## src/rtl/spm_arb_pkg.sv

```systemverilog
// Shared encodings and bus widths for the scratchpad port-B arbiter.
// Imported by spm_arb and by anything that talks to its ports.
package spm_arb_pkg;

  localparam logic ENABLE_  = 1'b0;
  localparam logic DISABLE_ = 1'b1;

  localparam logic READ  = 1'b1;
  localparam logic WRITE = 1'b0;

  localparam logic MEM_ENABLE  = 1'b1;
  localparam logic MEM_DISABLE = 1'b0;

  localparam int SpmAddrBus  = 12;
  localparam int WordDataBus = 32;

  typedef enum logic {
    SPM_ARB_IDLE = 1'b0,
    SPM_ARB_ACK  = 1'b1
  } spm_arb_state_t;

  typedef enum logic {
    SPM_OWNER_MEM = 1'b0,
    SPM_OWNER_DMA = 1'b1
  } spm_owner_t;

endpackage

```

## src/rtl/spm_arb.sv

```systemverilog
// SPM port-B arbiter: MEM stage vs DMA, fixed priority with DMA aging.
// Optional SPM_ARB_PERF_EN adds a saturating conflict counter output.
module spm_arb
  import spm_arb_pkg::*;
#(
  parameter int SPM_ADDR_W = SpmAddrBus,
  parameter int DATA_W     = WordDataBus,
  parameter int STARVE_MAX = 4
) (
  input  logic                  clk,
  input  logic                  reset,
  input  logic                  mem_as_,
  input  logic                  mem_rw,
  input  logic [SPM_ADDR_W-1:0] mem_addr,
  input  logic [DATA_W-1:0]     mem_wr_data,
  output logic [DATA_W-1:0]     mem_rd_data,
  output logic                  mem_rdy_,
  input  logic                  dma_as_,
  input  logic                  dma_rw,
  input  logic [SPM_ADDR_W-1:0] dma_addr,
  input  logic [DATA_W-1:0]     dma_wr_data,
  output logic [DATA_W-1:0]     dma_rd_data,
  output logic                  dma_rdy_,
  output logic                  spm_as_,
  output logic                  spm_rw,
  output logic [SPM_ADDR_W-1:0] spm_addr,
  output logic [DATA_W-1:0]     spm_wr_data,
  input  logic [DATA_W-1:0]     spm_rd_data
`ifdef SPM_ARB_PERF_EN
  ,
  output logic [15:0]           conflict_cnt
`endif
);

  localparam int CW = (STARVE_MAX > 0) ? $clog2(STARVE_MAX + 1) : 1;
  localparam logic [CW-1:0] SMAX = CW'(STARVE_MAX);
  localparam bit AGING = (STARVE_MAX != 0);

  spm_arb_state_t state, state_nx;
  spm_owner_t     owner;
  logic [CW-1:0]  starve_cnt, starve_nx;

  logic mem_req, dma_req, both;
  logic grant, win_dma, aged;

  assign mem_req = (mem_as_ == ENABLE_);
  assign dma_req = (dma_as_ == ENABLE_);
  assign both    = mem_req && dma_req;
  assign aged    = AGING && (starve_cnt == SMAX);

  always_comb begin
    win_dma = 1'b0;
    unique case (1'b1)
      both:                win_dma = aged;
      !mem_req && dma_req: win_dma = 1'b1;
      default:             win_dma = 1'b0;
    endcase
  end

  always_comb begin
    state_nx  = state;
    grant     = 1'b0;
    starve_nx = starve_cnt;
    unique case (state)
      SPM_ARB_IDLE: begin
        grant = mem_req || dma_req;
        if (grant) begin
          state_nx = SPM_ARB_ACK;
        end
        // Aging only counts real conflicts that DMA lost.
        if (grant && win_dma) begin
          starve_nx = '0;
        end else if (both && starve_cnt != SMAX) begin
          starve_nx = starve_cnt + CW'(1);
        end
      end
      SPM_ARB_ACK: begin
        state_nx = SPM_ARB_IDLE;
      end
      default: state_nx = SPM_ARB_IDLE;
    endcase
  end

  always_comb begin
    spm_as_     = DISABLE_;
    spm_rw      = READ;
    spm_addr    = mem_addr;
    spm_wr_data = mem_wr_data;
    if (grant) begin
      spm_as_ = ENABLE_;
      if (win_dma) begin
        spm_rw      = dma_rw;
        spm_addr    = dma_addr;
        spm_wr_data = dma_wr_data;
      end else begin
        spm_rw = mem_rw;
      end
    end
    if (reset) begin
      spm_as_ = DISABLE_;
    end
  end

  always_comb begin
    mem_rdy_    = DISABLE_;
    dma_rdy_    = DISABLE_;
    mem_rd_data = '0;
    dma_rd_data = '0;
    if (state == SPM_ARB_ACK) begin
      if (owner == SPM_OWNER_DMA) begin
        dma_rdy_    = ENABLE_;
        dma_rd_data = spm_rd_data;
      end else begin
        mem_rdy_    = ENABLE_;
        mem_rd_data = spm_rd_data;
      end
    end
  end

  always_ff @(posedge clk or posedge reset) begin
    if (reset) begin
      state      <= SPM_ARB_IDLE;
      owner      <= SPM_OWNER_MEM;
      starve_cnt <= '0;
    end else begin
      state      <= state_nx;
      starve_cnt <= starve_nx;
      if (grant) begin
        owner <= win_dma ? SPM_OWNER_DMA : SPM_OWNER_MEM;
      end
    end
  end

`ifdef SPM_ARB_PERF_EN
  always_ff @(posedge clk or posedge reset) begin
    if (reset) begin
      conflict_cnt <= '0;
    end else if (state == SPM_ARB_IDLE && both &&
                 conflict_cnt != 16'hFFFF) begin
      conflict_cnt <= conflict_cnt + 16'd1;
    end
  end
`endif

endmodule
```

## config.mk

```make
export PLATFORM = asap7
export DESIGN_NAME = spm_arb
export DESIGN_NICKNAME = d
export VERILOG_FILES = /design/src/rtl/spm_arb_pkg.sv /design/src/rtl/spm_arb.sv
export SDC_FILE = /design/constraint.sdc
export NUM_CORES = 1
export LEC_CHECK = 0
export BUFFER_PORTS_ARGS = -buffer_cell BUFx3_ASAP7_75t_R
export CAP_MARGIN = 20
export CORE_MARGIN = 2
export CORE_UTILIZATION = 37
export CORNER = TC
export CTS_BUF_LIST = BUFx8_ASAP7_75t_R
export CTS_CLUSTER_SIZE = 16
export DETAILED_ROUTE_END_ITERATION = 12
export MAX_ROUTING_LAYER = M5
export PLACE_DENSITY = 0.95
export SYNTH_ARGS = -nofsm -noshare
export SYNTH_HDL_FRONTEND = slang
export SYNTH_SLANG_ARGS = --single-unit
```

## constraint.sdc

```tcl
# times in ps, capacitances in fF
create_clock -name clk -period 700 [get_ports clk]
set_input_delay 140 -clock clk [delete_from_list [all_inputs] [get_ports clk]]
set_output_delay 140 -clock clk [all_outputs]
set_load 1 [all_outputs]
```

==> results of run 1 <==
==> through the flow <==
| step | instances | setup slack (ps) | hold slack, ps | power (mW) |
|---|---|---|---|---|
| 4_1_cts | 494 | 211 | 90.0 | 0.154 |
| 3_5_place_dp | 490 | 211 | 89.5 | 0.136 |
| 6_report | 494 | 211 | 90.7 | 0.153 |
| 2_1_floorplan | 218 | 288 | 82.5 | 0.0921 |
| 5_1_grt | 494 | 204 | 91.1 | 0.159 |
| 3_3_place_gp | 490 | 212 | 86.2 | 0.134 |
==> power groups by stage <==
stage	sequential, mW	combinational (mW)	clock (mW)
final	0.0141	0.121	0.0185
after global routing	0.0143	0.126	0.0189
after CTS	0.0140	0.122	0.0186
after detailed placement	0.0142	0.121	0
after global placement	0.0140	0.120	0
after floorplan	0.0138	0.0783	0
==> per-layer routing <==
layer,vias up,global-route usage
M7,-,-
M5,0,0.0291
M6,0,-
M1,1191,-
M2,1448,0.199
M4,71,0.137
M3,351,0.167
==> cells in the final DEF (no fill, tap or decap), drive strengths merged <==
cell	instances
BUF	243
OA31	1
DFFASRHQN	5
AND4	2
AND2	34
AO22	1
OR2	2
AO32	1
OA21	44
AO21	51
INV	12
TIEHI	5
NAND2	1
AND3	33
OA33	1
NOR2	2
==> flip-flops by register name (all words and copies together), names as in the netlist <==
name	count
starve_cnt	3
owner	1
state	1
==> synth_stat cells <==
cell         instances  area, sq um
AO22x1               1        0.131
AND4x1               1        0.102
OR2x2                2        0.175
AO21x2              40         4.08
AND2x2              34         2.97
AO32x1               1        0.117
TIEHIx1              1       0.0437
BUFx3                2        0.175
INVx4                1       0.0875
INVx2                3        0.175
INVx1                7        0.306
BUFx5                2        0.233
NOR2x2               1        0.146
AND3x1              33         2.89
OA33x2               1        0.146
BUFx12f              5         1.31
NAND2x1              1       0.0875
AO21x1              11        0.962
BUFx4f               2        0.233
OA21x2              44         4.49
BUFx2               13        0.948
DFFASRHQNx1          5         1.90
OA31x2               1        0.219
NOR2x1               1       0.0875
AND4x2               1        0.117
==> layout make-up <==
class / instances / area (sq um)
Timing Repair Buffer: 240 / 21.0
Tap cell: 56 / 1.63
Inverter: 11 / 0.569
Sequential cell: 5 / 1.90
Fill cell: 296 / 15.4
Clock inverter: 1 / 0.0437
Multi-Input combinational cell: 173 / 16.7
Tie cell: 5 / 0.219
Clock buffer: 3 / 0.525
==> how the worst max path moves through the flow <==
stage / start / end / slack [ps] / cells after the start
3_5_place_dp: mem_as_ / spm_rw / 211 / 7
3_3_place_gp: mem_as_ / spm_rw / 212 / 7
5_1_grt: mem_as_ / spm_rw / 204 / 7
4_1_cts: mem_as_ / spm_rw / 211 / 7
2_1_floorplan: mem_as_ / spm_addr[10] / 288 / 6
6_report: mem_as_ / spm_rw / 211 / 7
==> tightest hold or removal path, cell delays in order (launching register included) <==
cell         delay, ps
DFFASRHQNx1         60
INVx1               18
AO32x1              25
==> cell families after synthesis <==
family,synth area share
AO/OA/AOI/OAI,0.458
AND/OR/NAND/NOR,0.297
buffers and inverters,0.157
flip-flops,0.0856
other,0.00198
==> impl_results.md, run 1 <==
* Placer congestion estimate at a little under 0.7
* Uppermost layer routed: M5
* Largest stage delay on the critical path at around 60 ps
* CTS buffer count at 3
* Ant diodes at 0
* Seq cells post-synth at 5
* M4 routed WL at between 300 and 400 um
* Final setup vio count at 0
* Max-Cap Viols at 0
* Die area at around 140 sq um
* Residual DRC at 0
* Wl on M2 at between 400 and 500 um
* Pin count of the biggest net entering global routing at 48
* Via count at 3061
* Area Growth Syn to Fin at 92.5%
* CTS tree: built
* M3 wire length at about 450 um
* Io pins at ~240
* Routed WL at 1.28 mm
* Final layout net count at about 570
* Cell variety after synth at 25
* Syn Area/Cell at about 0.10 sq um
* Drt wl/cell at approximately 2.6 um
* FF-to-FF Start: state
* Power density cells at around 3600 mW/mm^2
* GRT Total Usage at 0.138
* First-pass GRT wire length at about 1.8 mm
* Sequential Power Share at 0.092
* Die Wd at 11.7 um
* Worst hold endpoint: starve_cnt[2]
* Critical Path AT at around 350 ps
* Finished Core Util at 0.735
* Initial DRC Count at roughly 110
* Post-route design area at approximately 43 sq um
* Worst-path cell chain: BUFx3 -> INVx2 -> OA31x2 -> BUFx3 -> OA33x2 -> OR2x2 -> BUFx3
* Ratio of cells with drive above 1 in the final layout at 0.847
* RR Endpoint: owner
* Power share of the clock group at 0.121
* CP Capture Type: output pin
* Post-Syn Instances at between 200 and 250
* Synthesized cell area at roughly 22 sq um
* Worst EP required at around 560 ps
* Setup TNS at 0 ps
* Clock Path Buffers at 2
* CP max-delay cell: BUFx3
* Register area share after synthesis at 0.0856
* Hpwl dp at ~1.1 mm
* Pleak at between 40 and 50 nW
* Synth warn at 1
* CTS resizes at 0
* Worst-path clk slew at 9 ps
* CP Buf/Inv Count at 4
* Fmax achieved at roughly 2000 MHz
* Final Cycle Share at 0.698
* Port bufs at between 200 and 250
* Post-CTS Setup Repair Bufs at 0
* Slew margin rel. at 0.260
* DR vias/cell at roughly 6.2
* Max VDD drop at between 1 and 1.5 mV
* Most used cell, CP: BUFx3
* Critical path type: input pin to output pin
* TritonCTS Sinks at 5
* Height of the die at 11.7 um
* RSZ-0062 raised after global routing: no
* Placed Area at roughly 42 sq um
* Status: finished clean
* Tightest Pin Transition at 237 ps
* Final worst clock skew at a little under 0.6 ps
* Gate power share at 0.788
* Int Power at ~97 uW
* Hold Crit Class: register to register
* CP Max Fanout at 46
* Final Max Tran Viols at 0
* Setup slack, reg-to-reg at 420 ps
* FP Rows at 28
* Switching Fraction at 0.368
* CTS Hold Bufs at 0
* Post-route ant nets at 0
* Switch Pwr at ~56 uW
* Top delay family on crit path: buffers and inverters
* Final Hold Violating Endpoints at 0
* CTS HTree Levels at 1
* Core Area at roughly 58 sq um
* Vias in the first global route at 2915
* Tmin final at 489 ps
* Hold Startpoint: starve_cnt[2]
* Critical path launch point type: input pin
* Total gr overflow at 0
* R2R depth at 3
* Clk root buf: BUFx8
* WHS Path Cells at 2
* DRT Pass-1 Iters at 3
* Clock Latency Late Sink at slightly above 40 ps
* Initial Util at 0.382
No activity file was read; power rests on OpenSTA's default activity.
==> inputs of run 2 (changes only) <==
--- a/config.mk
+++ b/config.mk
@@ -8,7 +8,7 @@
 export BUFFER_PORTS_ARGS = -buffer_cell BUFx3_ASAP7_75t_R
 export CAP_MARGIN = 20
 export CORE_MARGIN = 2
-export CORE_UTILIZATION = 37
+export CORE_UTILIZATION = 34
 export CORNER = TC
 export CTS_BUF_LIST = BUFx8_ASAP7_75t_R
 export CTS_CLUSTER_SIZE = 16
==> constraint.sdc (replaced) <==
# times in ps, capacitances in fF
create_clock -name clk -period 500 [get_ports clk]
set_input_delay 100 -clock clk [delete_from_list [all_inputs] [get_ports clk]]
set_output_delay 100 -clock clk [all_outputs]
set_load 1 [all_outputs]
==> run 2 against run 1 <==
Effect of this change: worst setup slack got worse by 130 ps; first-iteration DRC count rose by 3.5%; sequential cell count unchanged; hold slack lost 24 ps; clock power rose by 43%; wire length is 4.4% lower; register-to-register slack got worse by 170 ps; via count increased by 2.2%; global-route usage is 1.4 points lower; sequential share of layout area barely moved; combinational power rose by 39%; critical path type is now register to output pin; critical endpoint is now spm_addr[8].
==> impl_results.md, run 2 (same netlist as run 1, synthesis figures left out) <==
* Worst EP required at 400 ps (-160 ps)
* Clk root buf: BUFx8
* Uppermost layer routed: M5
* Post-CTS Setup Repair Bufs at 0 (unchanged)
* Most frequent cells in the layout: BUFx3, OA21x2, AO21x2, AND2x2, AND3x1
* Most common cell after layout, fill and taps aside: BUFx3
* Die area at 146 sq um (+5.8%)
* Placer congestion estimate at 0.616 (-8.9%)
* Post-route ant nets at 0 (unchanged)
* DRT Pass-1 Iters at 3 (unchanged)
* Vias in the first global route at 3028 (+3.9%)
* Final Cycle Share at 0.843
* Port bufs at 237 (unchanged)
* Register Area at 1.90 sq um (unchanged)
* Largest stage delay on the critical path at 79 ps (+19 ps)
* Initial Util at 0.354 (-0.0281)
* Tmin final at ~420 ps
* Critical Path AT at 322 ps (-27 ps)
* CP Capture Type: output pin
* Ratio of cells with drive above 1 in the final layout at 0.847 (about the same)
* Max reg flops at 3 (unchanged)
* Final setup vio count at 0 (unchanged)
* Critical path launch point type: register
* Setup TNS at 0 ps (unchanged)
* M4 routed WL at 195 um (-46%)
* Tightest Pin Transition at 203 ps (-34.2 ps)
* CTS HTree Levels at 1 (unchanged)
* First-pass GRT wire length at 1.75 mm (-1.1%)
* DR vias/cell at 6.29 (+1.5%)
* M3 wire length at 479 um (+7.4%)
* RSZ-0062 raised after global routing: no
* Final worst clock skew at 0.567 ps (-0.0171 ps)
* Clock Latency Late Sink at 41 ps (about the same)
* CTS resizes at 0 (unchanged)
* Worst-path clk slew at 9 ps (about the same)
* Power density cells at 5020 mW/mm^2 (+39%)
* Fillers at 354 (+20%)
* Slew margin rel. at 0.367 (+0.107)
* Clock Path Buffers at 2 (unchanged)
* Multi-input logic area at 16.7 sq um (unchanged)
* Dpl ws at 93.5 ps (-117 ps)
* Initial DRC Count at 117 (+3.5%)
* Ant diodes at 0 (unchanged)
* Drt wl/cell at 2.46 um (-4.9%)
* Setup slack, reg-to-reg at 250 ps (-170 ps)
* Largest Register: starve_cnt
* CP Max Fanout at 44 (-4.3%)
* Critical path type: register to output pin
* Area Growth Syn to Fin at 93.2%
* Max-Cap Viols at 0 (unchanged)
* CTS buffer count at 3 (unchanged)
* Routed WL at 1.23 mm (-4.4%)
* Final Hold Violating Endpoints at 0 (unchanged)
* CTS Hold Bufs at 0 (unchanged)
* Io pins at 238 (unchanged)
* Final Max Tran Viols at 0 (unchanged)
* Worst-path cell chain: INVx4 -> OA31x2 -> BUFx3 -> OA21x2 -> AO21x2 -> BUFx3
* CP Buf/Inv Count at 3 (-1)
* Status: finished clean
* Largest regs: starve_cnt x3, owner x1, state x1
* Total gr overflow at 0 (unchanged)
* TritonCTS Sinks at 5 (unchanged)
* Top delay family on crit path: compound AO/OA/AOI/OAI gates
* Residual DRC at 0 (unchanged)
* Height of the die at 12.1 um (+2.8%)
* Die Wd at 12.1 um (+2.8%)
* FP Rows at 29 (+3.6%)
* Pin count of the biggest net entering global routing at 48 (unchanged)
* Core Area at 62.6 sq um (+7.9%)
* Hpwl dp at 1.07 mm (-4.3%)
* GRT Total Usage at 0.124 (-0.0143)
* CP max-delay cell: DFFASRHQNx1
* Pleak at 46.4 nW (+0.22%)
* Fmax achieved at about 2400 MHz
* Hold Crit Class: input pin to async pin
* FF-to-FF Start: starve_cnt[0]
* Final worst setup slack at 78.4 ps (-133 ps)
* R2R depth at 4 (+1)
* Finished Core Util at 0.683 (-0.0518)
* Max VDD drop at 1.64 mV (+40%)
* Via count at 3127 (+2.2%)
* Final layout net count at 566 (+0.18%)
* RR Endpoint: owner
* CTS tree: built
* Wl on M2 at 350 um (-13%)
* Most used cell, CP: BUFx3
==> run 2: worst register-to-register path, delay by kind of cell (launching register included) <==
| kind | cells | stage delay (ps) |
|---|---|---|
| AOI/OAI and AO/OA | 2 | 69 |
| buffers and inverters | 1 | 17 |
| and+or+nand+nor | 1 | 68 |
| DFF | 1 | 79 |
==> run 2: worst max-delay path by stage <==
stage,start,slack (ps),depth (start not counted),to
floorplan,mem_as_,168,6,spm_addr[10]
global placement,mem_as_,96,7,spm_addr[7]
detailed placement,mem_as_,93,7,spm_addr[8]
CTS,starve_cnt[0],85,6,spm_addr[8]
global route,starve_cnt[0],73,6,spm_addr[3]
finish,starve_cnt[0],78,6,spm_addr[8]
==> run 2: metal layers <==
metal	vias up	GRT usage
M7	-	-
M6	0	-
M5	0	0.0809
M4	143	0.0699
M3	320	0.166
M2	1471	0.158
M1	1193	-
==> run 2: cell type report <==
class	count	area share
Clock buffer	3	0.0123
Sequential cell	5	0.0443
Tap cell	58	0.0396
Tie cell	5	0.00512
Multi-Input combinational cell	173	0.391
Timing Repair Buffer	241	0.493
Inverter	11	0.0133
Clock inverter	1	0.00102
==> run 2: stage by stage <==
stage / instance area (sq um) / total power [mW] / hold slack [ps] / instances
global placement: 42.2 / 0.187 / 86.4 / 493
global route: 42.7 / 0.223 / 68.1 / 497
detailed placement: 42.2 / 0.189 / 89.3 / 493
floorplan: 22.3 / 0.129 / 82.5 / 218
CTS: 42.7 / 0.216 / 67.6 / 497
finish: 42.7 / 0.215 / 67.1 / 497
==> run 2: power by group <==
group          switching (mW)  internal [mW]  total, mW
clock network         0.00589         0.0205     0.0264
registers             0.00499         0.0153     0.0203
logic                  0.0679          0.100      0.168
total                  0.0788          0.136      0.215
==> inputs of run 3 (changes only) <==
--- a/config.mk
+++ b/config.mk
@@ -5,10 +5,11 @@
 export SDC_FILE = /design/constraint.sdc
 export NUM_CORES = 1
 export LEC_CHECK = 0
+export ABC_AREA = 1
 export BUFFER_PORTS_ARGS = -buffer_cell BUFx3_ASAP7_75t_R
 export CAP_MARGIN = 20
 export CORE_MARGIN = 2
-export CORE_UTILIZATION = 34
+export CORE_UTILIZATION = 38
 export CORNER = TC
 export CTS_BUF_LIST = BUFx8_ASAP7_75t_R
 export CTS_CLUSTER_SIZE = 16
==> constraint.sdc (replaced) <==
# times in ps, capacitances in fF
create_clock -name clk -period 393 [get_ports clk]
set_input_delay 78.6 -clock clk [delete_from_list [all_inputs] [get_ports clk]]
set_output_delay 78.6 -clock clk [all_outputs]
set_load 1 [all_outputs]
==> run 3 against run 2 <==
Effect of this change: cell count increased by 19%; sequential power is 32% higher; clock power grew 26%; area after synthesis is 23% higher; clock skew is 0.054 ps lower; cell area is 13% higher; largest cell class unchanged.
==> impl_results.md, run 3 <==
* Seq cells post-synth at 5 (unchanged)
* Max VDD drop at 1.81 mV (+10%)
* CTS HTree Levels at 1 (unchanged)
* Ratio of cells with drive above 1 in the final layout at 0.492 (-0.356)
* Simple-gate share of the synthesized area at 0.546 (+0.249)
* Clock Latency Late Sink at 41 ps (about the same)
* Final Hold Violating Endpoints at 0 (unchanged)
* Critical Path AT at 297 ps (-25 ps)
* RSZ-0062 raised after global routing: no
* Max-Cap Viols at 0 (unchanged)
* CP Buf/Inv Count at 1 (-2)
* Ys async rst share at 1.00 (unchanged)
* Vias in the first global route at 3371 (+11%)
* Fmax achieved at about 2700 MHz
* Post-route ant nets at 0 (unchanged)
* Top FF cell, synth: DFFASRHQNx1
* Status: finished clean
* Final layout net count at 658 (+16%)
* Most used cell, CP: NAND2x1
* TritonCTS Sinks at 5 (unchanged)
* Via count at 3381 (+8.1%)
* M3 wire length at 442 um (-7.7%)
* Power density cells at 5480 mW/mm^2 (+9.2%)
* GRT Total Usage at 0.126 (+0.00201)
* Largest Register: starve_cnt
* Synth top area share at 0.286 (+0.0836)
* Synth top area cells: NAND2x1, AND3x1, AO21x1
* Most common cell after layout, fill and taps aside: BUFx3
* DR vias/cell at 5.72 (-9.1%)
* Synth warn at 1 (unchanged)
* Slew margin rel. at 0.634 (+0.267)
* Critical path depth in cells at 6 (unchanged)
* RR Endpoint: starve_cnt[1]
* Post-synthesis compound-gate area fraction at 0.177 (-0.281)
* Pleak at 47.1 nW (+1.4%)
* FP Rows at 30 (+3.4%)
* CTS Hold Bufs at 0 (unchanged)
* CP Max Fanout at 47 (+6.8%)
* Worst-path cell chain: NAND2x1 -> OAI21x1 -> AND2x6 -> NAND2x1 -> NAND2x1 -> BUFx3
* Die area at 155 sq um (+6.5%)
* Clock Path Buffers at 2 (unchanged)
* Ant diodes at 0 (unchanged)
* Die Wd at 12.5 um (+3.2%)
* Clk root buf: BUFx8
* Placer congestion estimate at 0.682 (+11%)
* Io pins at 238 (unchanged)
* Final Max Tran Viols at 0 (unchanged)
* Cell variety after synth at 22 (-12%)
* Cell Count Post-Placement at 586 (+19%)
* Drt wl/cell at 2.18 um (-12%)
* DRT Pass-1 Iters at 4 (+1)
* Synthesized cell area at 27.2 sq um (+23%)
* Core Area at 67.8 sq um (+8.3%)
* Post-Syn Instances at 306 (+43%)
* Wl on M2 at 368 um (+5.1%)
* Hpwl dp at 1.16 mm (+8.6%)
* Critical path type: register to output pin
* Tmin final at roughly 380 ps
* Pin count of the biggest net entering global routing at 48 (unchanged)
* Initial DRC Count at 123 (+5.1%)
* Worst EP required at 314 ps (-86 ps)
* Main combinational cell family by area after synthesis: simple AND/OR/NAND/NOR gates
* R2R depth at 6 (+2)
* Adder-Cell Fraction of Synth Area at 0 (unchanged)
* Worst-path clk slew at 9 ps (about the same)
* Top delay family on crit path: simple AND/OR/NAND/NOR gates
* Register area share after synthesis at 0.0697 (-0.0159)
* Final Cycle Share at 0.955
* Setup TNS at 0 ps (unchanged)
* Critical path launch point type: register
* Area Growth Syn to Fin at 77.3%
* FF-to-FF Start: state
* Syn Area/Cell at 0.0888 sq um (-14%)
* Hold Crit Class: input pin to async pin
* Height of the die at 12.5 um (+3.2%)
* CP max-delay cell: DFFASRHQNx1
* Port bufs at 237 (unchanged)
* Finished Layout Cells at 591 (+19%)
* Top cell type by total area after synthesis: NAND2x1
* Xor/xnor share of the synthesized area at 0.00590 (+0.00590)
* Top-count cell post-synth: NAND2x1
* Final worst clock skew at 0.513 ps (-0.0541 ps)
* Residual DRC at 0 (unchanged)
* Largest stage delay on the critical path at 72 ps (-7 ps)
* M4 routed WL at 352 um (+81%)
* Tightest Pin Transition at 117 ps (-85.4 ps)
* Routed WL at 1.29 mm (+5.0%)
* Setup slack, reg-to-reg at 122 ps (-128 ps)
* CTS buffer count at 3 (unchanged)
* CTS tree: built
* Commonest cells post-synth: NAND2x1, AND3x1, INVx1
* Max reg flops at 3 (unchanged)
* Most frequent cells in the layout: BUFx3, NAND2x1, AND3x1, INVx1, AO21x1
* First-pass GRT wire length at 1.85 mm (+5.4%)
* Initial Util at 0.401 (+0.0472)
* CP Capture Type: output pin
* Final setup vio count at 0 (unchanged)
* Largest regs: starve_cnt x3, owner x1, state x1
* Total gr overflow at 0 (unchanged)
==> run 3: logic make-up after synthesis <==
logic type / after synthesis
flip-flops: 5
other: 1
AND/OR/NAND/NOR: 164
XOR/XNOR: 1
AO/OA/AOI/OAI: 53
buffers and inverters: 82
==> run 3: where the power goes <==
group | leakage [nW] | switching (mW) | internal (mW)
logic | 45.5 | 0.0968 | 0.107
clock network | 0.742 | 0.00704 | 0.0261
registers | 0.838 | 0.00563 | 0.0211
total | 47.1 | 0.110 | 0.155
==> run 3: per-layer routing <==
metal / part of all wire / GRT usage / vias up
M5: 0.096 / 0.0555 / 0
M4: 0.27 / 0.111 / 84
M7: 0 / - / -
M3: 0.34 / 0.149 / 298
M1: - / - / 1399
M6: 0 / - / 0
M2: 0.29 / 0.172 / 1600
==> run 3: worst max-delay path by stage <==
stage	start	endpoint	slack, ps
4_1_cts	starve_cnt[1]	spm_wr_data[25]	3
6_report	starve_cnt[0]	spm_addr[7]	18
5_1_grt	starve_cnt[0]	spm_addr[7]	12
3_5_place_dp	dma_as_	spm_wr_data[25]	39
3_3_place_gp	mem_as_	spm_wr_data[25]	48
2_1_floorplan	dma_as_	spm_wr_data[25]	105
==> run 3: worst register-to-register path, stage by stage, from the launching register on <==
cell and delay (ps):
DFFASRHQNx1 71, NAND2x2 28, INVx3 11, BUFx3 46, NAND2x1 45, XNOR2x2 42
NOR2x1 10
==> run 3: cell type report <==
type                            count  area (sq um)
Tie cell                            5         0.219
Timing Repair Buffer              245          21.5
Inverter                           54          2.42
Clock buffer                        3         0.525
Clock inverter                      1        0.0437
Multi-Input combinational cell    218          19.8
Tap cell                           60          1.75
Sequential cell                     5          1.90
Fill cell                         383          19.6
==> run 3: what timing repair did <==
item,4_1_cts,5_1_grt
setup buffers,0,1
resized for setup,0,1
endpoints found under the setup margin,0,40
==> run 3: through the flow <==
stage	utilization	hold slack [ps]	power [mW]	setup slack (ps)	cell area (sq um)
2_1_floorplan	-	70.4	0.151	105	27.4
3_3_place_gp	0.701	83.4	0.227	47.7	47.5
3_5_place_dp	0.701	85.1	0.230	38.8	47.5
4_1_cts	0.709	47.9	0.264	2.59	48.1
5_1_grt	0.711	47.9	0.277	11.8	48.2
6_report	0.711	47.8	0.264	17.6	48.2
